## config.mk

```make
export PLATFORM = asap7
export DESIGN_NAME = cp0_intr
export DESIGN_NICKNAME = d
export VERILOG_FILES = /design/src/rtl/cp0_intr_pkg.sv /design/src/rtl/cp0_intr.sv
export SDC_FILE = /design/constraint.sdc
export NUM_CORES = 1
export LEC_CHECK = 0
export ABC_AREA = 1
export ABC_CLOCK_PERIOD_IN_PS = 170
export BUFFER_PORTS_ARGS = -buffer_cell BUFx2_ASAP7_75t_R
export CAP_MARGIN = 20
export CORE_UTILIZATION = 45
export CORNER = BC
export CTS_CLUSTER_DIAMETER = 40
export CTS_CLUSTER_SIZE = 10
export DETAILED_ROUTE_END_ITERATION = 6
export PLACE_DENSITY_LB_ADDON = 0.3
export SETUP_SLACK_MARGIN = 2.0
export SYNTH_ARGS = -nofsm -noshare
export SYNTH_HDL_FRONTEND = slang
export SYNTH_SLANG_ARGS = --single-unit
```

## constraint.sdc

```tcl
# times in ps, capacitances in fF
create_clock -name clk -period 170 [get_ports clk]
set_input_delay 17 -clock clk [delete_from_list [all_inputs] [get_ports clk]]
set_output_delay 17 -clock clk [all_outputs]
set_load 5 [all_outputs]
```

## src/rtl/cp0_intr_pkg.sv

```systemverilog
// Shared CP0 definitions: register indices, op encodings, FSM states and
// the bit positions of IE/IP.
package cp0_intr_pkg;

  localparam int unsigned DATA_W = 32;
  localparam int unsigned ADDR_W = 5;

  localparam logic [ADDR_W-1:0] REG_STATUS = 5'd12;
  localparam logic [ADDR_W-1:0] REG_CAUSE  = 5'd13;
  localparam logic [ADDR_W-1:0] REG_EPC    = 5'd14;
  localparam logic [ADDR_W-1:0] REG_EHBR   = 5'd15;

  localparam int unsigned IE_BIT = 0;
  localparam int unsigned IP_BIT = 8;

  typedef enum logic [1:0] {
    OP_NONE = 2'd0,
    OP_MTC0 = 2'd1,
    OP_MFC0 = 2'd2,
    OP_ERET = 2'd3
  } cp0_op_e;

  typedef enum logic {
    ST_IDLE    = 1'b0,
    ST_HANDLER = 1'b1
  } cp0_state_e;

endpackage

```

## src/rtl/cp0_intr.sv

```systemverilog
// CP0 interrupt controller: STATUS/CAUSE/EPC/EHBR, edge-detected external
// interrupt, and a two-state entry/return FSM driving the PC redirect.
module cp0_intr
  import cp0_intr_pkg::*;
#(
  parameter logic [31:0] EHBR_RST   = 32'h0000_0200,
  parameter logic [31:0] STATUS_RST = 32'h0000_0001
) (
  input  logic              clk,
  input  logic              rst,
  input  logic              en,
  input  logic [1:0]        oper,
  input  logic [ADDR_W-1:0] addr_r,
  output logic [DATA_W-1:0] data_r,
  input  logic [ADDR_W-1:0] addr_w,
  input  logic [DATA_W-1:0] data_w,
  input  logic              ir_en,
  input  logic              ir_in,
  input  logic [DATA_W-1:0] ret_addr,
  output logic              jump_en,
  output logic [DATA_W-1:0] jump_addr
);

  cp0_state_e        state_q, state_d;
  logic              ie_q;
  logic              ip_q;
  logic [DATA_W-1:0] epc_q;
  logic [DATA_W-1:0] ehbr_q;
  logic              ir_q;
  logic              take;
  logic              eret;
  logic              rise;
  cp0_op_e           op;

  assign op   = cp0_op_e'(oper);
  assign rise = ir_in & ~ir_q;

  // FSM state register
  always_ff @(posedge clk) begin
    if (rst) state_q <= ST_IDLE;
    else     state_q <= state_d;
  end

  // Next state, take/return decode and combinational redirect outputs
  always_comb begin
    state_d   = state_q;
    take      = 1'b0;
    eret      = 1'b0;
    jump_en   = 1'b0;
    jump_addr = epc_q;
    if (rst) begin
      jump_addr = '0;
    end else begin
      unique case (state_q)
        ST_IDLE: begin
          take = ip_q & ie_q & ir_en & en & (op != OP_ERET);
          if (take) begin
            state_d   = ST_HANDLER;
            jump_en   = 1'b1;
            jump_addr = ehbr_q;
          end
        end
        ST_HANDLER: begin
          eret = en & (op == OP_ERET);
          if (eret) begin
            state_d = ST_IDLE;
            jump_en = 1'b1;
          end
        end
        default: state_d = ST_IDLE;
      endcase
    end
  end

  // Register file; hardware updates are ordered after MTC0 so they win,
  // and an incoming edge on IP is ordered last so set beats clear.
  always_ff @(posedge clk) begin
    if (rst) begin
      ie_q   <= STATUS_RST[IE_BIT];
      ip_q   <= 1'b0;
      epc_q  <= '0;
      ehbr_q <= EHBR_RST;
      ir_q   <= 1'b0;
    end else begin
      ir_q <= ir_in;
      if (en && op == OP_MTC0) begin
        unique case (addr_w)
          REG_STATUS: ie_q   <= data_w[IE_BIT];
          REG_CAUSE:  ip_q   <= data_w[IP_BIT];
          REG_EPC:    epc_q  <= {data_w[DATA_W-1:2], 2'b00};
          REG_EHBR:   ehbr_q <= {data_w[DATA_W-1:2], 2'b00};
          default: ;
        endcase
      end
      if (take) begin
        epc_q <= ret_addr;
        ip_q  <= 1'b0;
        ie_q  <= 1'b0;
      end
      if (eret) ie_q <= 1'b1;
      if (rise) ip_q <= 1'b1;
    end
  end

  // Read port reflects register contents at cycle start
  always_comb begin
    data_r = '0;
    unique case (addr_r)
      REG_STATUS: data_r[IE_BIT] = ie_q;
      REG_CAUSE:  data_r[IP_BIT] = ip_q;
      REG_EPC:    data_r = epc_q;
      REG_EHBR:   data_r = ehbr_q;
      default:    data_r = '0;
    endcase
  end

endmodule

```

# After elaboration in Yosys (flattened, before gate mapping)
# Cells that the tools add are included.
dict set report totals {
  register_bits 66
  in_bits 81
  output_inout_bits 65
  wordCells 63
}
dict set report classes {
  eq_ne 11
  muxes 27
  bitwise 8
  n_reduce_logical 11
}
# cell n
set ops {}
lappend ops {{2-to-1 mux 32 bit} 6}
lappend ops {{case mux 23 bit (2 select lines)} 1}
lappend ops {{== test 5 x 4 -> 1 bit, second input constant} 8}
lappend ops {{2-to-1 mux 1 bit} 15}
lappend ops {{case mux 7 bit (2 select lines)} 1}
lappend ops {{AND reduction 2 bit} 4}
lappend ops {{bitwise AND 1 bit} 6}
lappend ops {{case mux 1 bit (2 select lines)} 3}
lappend ops {{nonzero test 2 bit} 3}
lappend ops {{nonzero test 3 bit} 2}
lappend ops {{case mux 1 bit (3 select lines)} 1}
lappend ops {{== test 2 x 1 -> 1 bit, second input constant} 1}
lappend ops {{== test 2 bit, second input constant} 1}
lappend ops {{!= test 2 bit, second input constant} 1}
lappend ops {{inverter 1 bit} 2}
lappend ops {{OR reduction 2 bit} 1}
lappend ops {{logical AND 1 bit} 1}

# Logic depth before layout (Yosys ltp)
# Gate-level depths: netlist (run 1).
dict set report depth {
  ltp_word 8
  ltp_mapped 8
  ltp_nobuf 7
}

# Least setup slack after synthesis (run 1)
# No wires, ideal clock.
dict set report synth_path {
  kind {flip-flop to output port}
  from {register state_q}
  to {output port jump_addr[10]}
  arrival_ps 170.5
  required_ps 153.0
  path_slack_ps -17.5
  stages_incl_launch_ff 6
  n_path_buf 2
  path_cell_list {DFFHQNx1 NAND3x1 NOR2x2 BUFx2 BUFx2 AOI21x1}
}
dict set report synth_via {
  elab_chain_cells 2
}
# item line
set synth_lines {}
lappend synth_lines {{from (decl)} cp0_intr.sv:24} ;# cp0_state_e state_q, state_d;
lappend synth_lines {{from (signal assigned)} cp0_intr.sv:41} ;# else state_q <= state_d;
lappend synth_lines {{2-to-1 mux 32 bit} cp0_intr.sv:54} ;# unique case (state_q)
lappend synth_lines {{2-to-1 mux 32 bit} cp0_intr.sv:51} ;# if (rst) begin
lappend synth_lines {{to (decl)} cp0_intr.sv:21} ;# output logic [DATA_W-1:0] jump_addr
# No other way between the ends.

# Worst setup path after layout (run 1)
dict set report layout_path {
  from {register ie_q}
  to {output port jump_addr[28]}
}
dict set report layout_via {
  elab_chain_cells 7
}
# item line
set layout_lines {}
lappend layout_lines {{from (decl)} cp0_intr.sv:25} ;# logic ie_q;
lappend layout_lines {{from (signal assigned)} cp0_intr.sv:79} ;# ie_q <= STATUS_RST[IE_BIT];
lappend layout_lines {{from (signal assigned)} cp0_intr.sv:88} ;# REG_STATUS: ie_q <= data_w[IE_BIT];
lappend layout_lines {{bitwise AND 1 bit (4 in a row)} cp0_intr.sv:56} ;# take = ip_q & ie_q & ir_en & en & (op != OP_ERET);
lappend layout_lines {{2-to-1 mux 32 bit} cp0_intr.sv:57} ;# if (take) begin
lappend layout_lines {{2-to-1 mux 32 bit} cp0_intr.sv:54}
lappend layout_lines {{2-to-1 mux 32 bit} cp0_intr.sv:51}
# No other way between the ends.

==> results.py, run 1 <==
metrics = {
    "setup_path": {
        "required_ps": 153,
        "crit_type": "flop to primary output",
        "critical_path.cell_chain": "NOR2x1, NAND2x2, NOR2x2, INVx4, BUFx12f, NAND2x1, OA211x2, BUFx6f",
        "cp.arrival_ps": 214,
        "critPathCaptureType": "primary output",
        "worst_path_dominant_cell_family": "simple AND/OR/NAND/NOR gates",
        "cp.depth": 8,
        "cp_num_buf_inv": 3,
        "cp_slowest_stage_delay_ps": 42,
        "critPathLaunchType": "flop",
        "r2r_cells": 9,
        "critPathMaxFanout": 11,
        "worst_path_max_delay_cell": "DFFHQNx1",
    },
    "placement": {
        "dp.cells": 751,
        "hpwl_mm": 1.24,
        "preCtsSetupSlack_ps": -13.3,
        "port_buffers": 144,
        "placed_area_sq_um": 77.7,
        "gp_congestion": 0.547,
    },
    "logic_synthesis": {
        "yosysSeqAreaShare_pct": 32.1,
        "syn_inst": 488,
        "synth_warnings": 1,
        "synth_area_per_cell_sq_um": 0.123,
        "synth.area.top_cells": "DFFHQNx1 32%, AOI21x1 12%, OAI21x1 8.4%",
        "syn_nets": 569,
        "ys_ff_latch": 66,
        "synth_area_leader_cell": "DFFHQNx1",
        "synth_cell_types": 27,
        "netlist_area_sq_um": 60.0,
        "synth_top_area_share_pct": 32.1,
    },
    "sta": {
        "setup_violations": 66,
        "tightest_slew_ps": 98.3,
        "rsz0062_at_grt": "true",
        "fin_skew_ps": 2.88,
        "relSlewSlack_pct": 69.3,
        "final.setup.worst_slack_ps": -61.3,
        "fin_crit_ps": 231,
        "period_share_pct": 136,
        "finalSetupTns_ps": -2526,
        "hold_viol_final": 0,
        "fmax_ghz": 4.32,
        "drv_slew": 0,
        "hold_ws_ps": 1.11,
    },
    "pwr": {
        "p_leak_nw": 66.3,
        "p_per_area_mw_per_mm2": 15700,
        "power.total_mw": 1.46,
        "ir_drop_uv": 6910,
    },
    "drt": {
        "dr.first_iter.drc_count": 96,
        "drcViolationCount": 0,
        "wl_mm": 1.72,
        "via_per_inst": 6.52,
        "avgRoutedWirePerCell_microns": 1.90,
        "first_pass_iters": 4,
        "final_antenna_net_count": 0,
        "route.vias.total": 5885,
    },
    "final_layout": {
        "area_growth_pct": 55.0,
        "diodes": 0,
        "regArea_sq_um": 19.2,
        "fillerInstances": 608,
        "finalInstanceArea_sq_um": 92.9,
        "postLayoutCoreUtil_pct": 71.2,
        "multiInputGateArea_sq_um": 35.4,
        "final_cells": 902,
        "nets": 896,
        "drive_gt1_share_pct": 52.8,
    },
    "cts": {
        "tritoncts": "built",
        "clock_sinks": 66,
        "clk_latency_ps": 47,
        "path_clk_slew_ps": 16,
        "cts_root_buf": "BUFx4",
        "numCtsBuffers": 9,
        "cts_buffer_depth": 2,
        "htree_num_levels": 3,
    },
    "min_path": {
        "hp-class": "input port to flop",
        "hold_depth": 4,
    },
    "global_routing": {
        "grt.total_usage_pct": 11.7,
        "gr-total-overflow": 0,
        "grt_pass1_vias": 5998,
        "grt_pass1_wl_mm": 2.71,
        "grt_max_degree": 43,
    },
    "status": {
        "failed_checks": "negative setup slack",
        "status": "complete, but fails checks",
    },
    "floorplanning": {
        "initial_core_util_pct": 46.0,
        "ios": 146,
        "die_x_microns": 13.5,
        "fp.coreArea_sq_um": 130,
        "dieArea_sq_um": 183,
        "rows": 42,
        "dieHeight_microns": 13.5,
    },
    "flow_run": {
        "drv_cap": 0,
    },
}
==> layer usage <==
| metal | track usage [%] | routed length [microns] | up-vias | part of all wire, % |
|---|---|---|---|---|
| M4 | 3.91 | 173 | 99 | 10 |
| M3 | 26.5 | 903 | 370 | 53 |
| M6 | 0 | 0 | 0 | 0 |
| M1 | - | - | 2328 | - |
| M2 | 22.3 | 557 | 3088 | 32 |
| M5 | 3.83 | 83 | 0 | 4.8 |
| M7 | 0 | 0 | - | 0 |
==> where the power goes <==
group          total (mW)  internal (mW)  switching, mW
sequential          0.614          0.604         0.0105
combinational       0.341          0.179          0.162
clock               0.507          0.298          0.210
total                1.46           1.08          0.382
==> synth_stat cells <==
master,count
INVx1,67
AOI22x1,14
AO21x1,48
BUFx3,9
OAI22x1,19
NOR3x1,2
OA211x2,12
AND2x2,4
NAND2x2,4
BUFx6f,4
BUFx2,27
AND4x1,2
NAND3x1,6
AO32x1,12
NAND2x1,43
OR4x1,2
DFFHQNx1,66
OA21x2,19
NOR2x2,1
AND3x1,7
OAI21x1,43
BUFx4f,1
NOR2x1,11
OR2x2,1
INVx3,1
AOI21x1,62
INVx2,1
==> final cells by class <==
cell class | instances | area share, %
inverter | 69 | 3.36
clock buffer | 14 | 2.12
timing repair buffer | 357 | 33.1
sequential | 66 | 20.7
multi-input combinational | 312 | 38.1
tap | 84 | 2.64
==> repair_timing <==
item	CTS	global route
setup buffers	8	7
gates resized for setup	84	7
pin swaps	16	6
endpoints found under the setup margin	72	77
hold buffers	118	3
cloned	3	0
endpoints found under the hold margin	64	3
==> kinds of logic (layout without fill, tap and decap cells) <==
group,Yosys count,in the layout,share of synthesized area (%)
AOI/OAI and AO/OA,229,229,43.4
buffers and inverters,110,440,10.9
DFF,66,66,32.1
and+or+nand+nor,83,83,13.7
==> worst paths after layout <==
check        slack (ps)             to  startpoint
max reg2reg         -26      epc_q[19]        ie_q
min                   1      ehbr_q[5]   data_w[5]
min reg2reg          39      ehbr_q[9]   ehbr_q[9]
max                 -61  jump_addr[28]        ie_q
==> state kept, by name (all words and copies together), names as in the netlist <==
signal	count
ehbr_q	30
ip_q	1
epc_q	32
ir_q	1
ie_q	1
state_q	1
==> layout by cell type, fill, tap and decap left out, types with 5 or more instances in the layout <==
master and count:
AND3x1 5, AO21x1 47, AO32x1 12, AOI21x1 62
AOI22x1 14, BUFx2 236, BUFx3 74, BUFx4 9
BUFx6f 44, DFFHQNx1 66, INVx1 65, NAND2x1 33
NAND2x2 14, NOR2x1 11, OA211x2 12, OA21x2 19
OAI21x1 43, OAI22x1 19
==> worst min-delay path: stages <==
cell,delay (ps)
BUFx2,10
BUFx2,12
INVx1,11
AOI21x1,9
No activity file was read; power rests on OpenSTA's default activity.
==> run 2, diff against run 1 <==
Settings changed: ABC_CLOCK_PERIOD_IN_PS 170 to 270, SKIP_LAST_GASP set to 1.
Clock period 170 ps to 270 ps, I/O delays scaled along.
==> run 2 against run 1 <==
The flow now finishes without violations. Worst hold slack gained 2.6 ps. Critical path type unchanged. Global-route usage decreased by 1.2 points. Non-clock buffer count decreased by 130.
==> results.py, run 2 (same netlist as run 1, synthesis figures left out) <==
metrics = {
    "final_layout": {
        "postLayoutCoreUtil_pct": 59.7,
        "fillerInstances": 736,
        "finalInstanceArea_sq_um": 77.8,
        "largest_reg_flops": 32,
        "final_common_cell": "BUFx2",
        "top_regs": "epc_q: 32 flops, ehbr_q: 30 flops",
        "diodes": 0,
        "nets": 766,
        "drive_gt1_share_pct": 41.4,
        "final_cell_mix": "209 x BUFx2, 67 x INVx1, 66 x DFFHQNx1",
        "area_growth_pct": 29.8,
        "top_register": "epc_q",
    },
    "sta": {
        "period_share_pct": 94.8,
        "fin_crit_ps": 256,
        "tightest_slew_ps": 117,
        "setup_violations": 0,
        "drv_slew": 0,
        "relSlewSlack_pct": 63.4,
        "fmax_ghz": 3.91,
        "fin_skew_ps": 2.28,
        "hold_viol_final": 0,
        "finalSetupTns_ps": 0,
        "rsz0062_at_grt": "false",
    },
    "floorplanning": {
        "initial_core_util_pct": 46.0,
        "dieArea_sq_um": 183,
        "ios": 146,
        "dieHeight_microns": 13.5,
        "fp.coreArea_sq_um": 130,
        "rows": 42,
        "die_x_microns": 13.5,
    },
    "setup_path": {
        "critical_path.cell_chain": "NOR2x1, NAND2x2, NOR2x2, INVx4, BUFx4f, NAND2x1, OA211x2, BUFx2",
        "worst_path_dominant_cell_family": "simple AND/OR/NAND/NOR gates",
        "cp_slowest_stage_delay_ps": 45,
        "cp.arrival_ps": 229,
        "required_ps": 243,
        "critPathLaunchType": "flop",
        "crit_type": "flop to primary output",
        "critPathMaxFanout": 12,
        "worst_path_max_delay_cell": "DFFHQNx1",
        "critPathCaptureType": "primary output",
        "cp_num_buf_inv": 3,
    },
    "global_routing": {
        "grt.total_usage_pct": 10.5,
        "gr-total-overflow": 0,
        "grt_pass1_vias": 5217,
        "grt_pass1_wl_mm": 2.45,
        "grt_max_degree": 51,
    },
    "placement": {
        "hpwl_mm": 1.09,
        "gp_congestion": 0.538,
        "placed_area_sq_um": 71.1,
        "port_buffers": 144,
    },
    "pwr": {
        "power.total_mw": 0.815,
        "ir_drop_uv": 3970,
        "p_per_area_mw_per_mm2": 10500,
        "p_leak_nw": 47.8,
    },
    "drt": {
        "final_antenna_net_count": 0,
        "route.vias.total": 5303,
        "wl_mm": 1.53,
        "avgRoutedWirePerCell_microns": 1.98,
        "dr.first_iter.drc_count": 58,
        "first_pass_iters": 4,
        "drcViolationCount": 0,
        "via_per_inst": 6.86,
    },
    "cts": {
        "tritoncts": "built",
        "cts_root_buf": "BUFx4",
        "cts_buffer_depth": 2,
        "htree_num_levels": 3,
        "numCtsBuffers": 9,
        "path_clk_slew_ps": 16,
        "clock_sinks": 66,
        "clk_latency_ps": 46,
    },
    "status": {
        "status": "completed",
    },
    "flow_run": {
        "drv_cap": 0,
    },
    "min_path": {
        "hp-class": "input port to flop",
    },
}
-- run 2: changes by cell type in the layout (fill, tap and decap cells not counted), moves of 3 or more --
cell	previous run	this run
BUFx3	74	14
BUFx6f	44	3
BUFx2	236	209
NAND2x1	33	43
NAND2x2	14	4
BUFx12	4	1
-- run 2: power by group --
group          switching [mW]  internal, mW
Clock                   0.132         0.137
Combinational          0.0875        0.0721
Sequential            0.00641         0.380
-- run 2: worst register-to-register path, stage delays in order, from the launching register on --
cell and delay [ps]:
DFFHQNx1 45, NOR2x1 15, NAND2x2 16, NOR2x2 14, BUFx6f 27, NAND2x2 21
BUFx3 42, OAI21x1 32, AOI22x1 13, BUFx2 16
-- run 2: stage by stage --
| stage | instances | hold WS (ps) | setup slack [ps] |
|---|---|---|---|
| 5_1_grt | 773 | 1.07 | 4.01 |
| 3_3_place_gp | 691 | 38.9 | 42.2 |
| 4_1_cts | 770 | 1.35 | 0.235 |
| 2_1_floorplan | 488 | 28.5 | 72.5 |
| 3_5_place_dp | 691 | 39.6 | 40.5 |
| 6_report | 773 | 3.66 | 14.1 |
-- run 2: layer usage --
metal	vias up	wire length, microns	share of wire (%)	track usage, %
M7	-	0	0	0
M6	0	0	0	0
M5	0	70	4.6	3.39
M4	81	173	11	3.33
M3	363	735	48	21.6
M2	2788	554	36	22.7
M1	2071	-	-	-
-- run 2: worst paths after layout --
check                                 start            end  slack (ps)  depth (start not counted)
worst max-delay path                   ie_q  jump_addr[24]          14                          8
worst min-delay path            ret_addr[0]       epc_q[0]           4                          3
worst max register to register         ie_q       epc_q[2]          21                          9
worst min register to register    ehbr_q[9]      ehbr_q[9]          40                          1
-- run 2: area by class of cell --
type / count / area, sq um / share of cell area, %
flip-flops and latches: 66 / 19.2 / 24.7
clock inverters: 1 / 0.0729 / 0.0937
inverters: 69 / 3.09 / 3.97
multi-input cells: 312 / 34.2 / 43.9
clock buffers: 14 / 1.57 / 2.02
well taps: 84 / 2.45 / 3.15
repair buffers: 227 / 17.2 / 22.1
-- run 2: repair_timing --
action	4_1_cts	5_1_grt
pin swaps	1	0
setup endpoints to repair	12	16
hold buffers	63	1
hold endpoints to repair	58	1
setup buffers	1	2
resized for setup	1	3
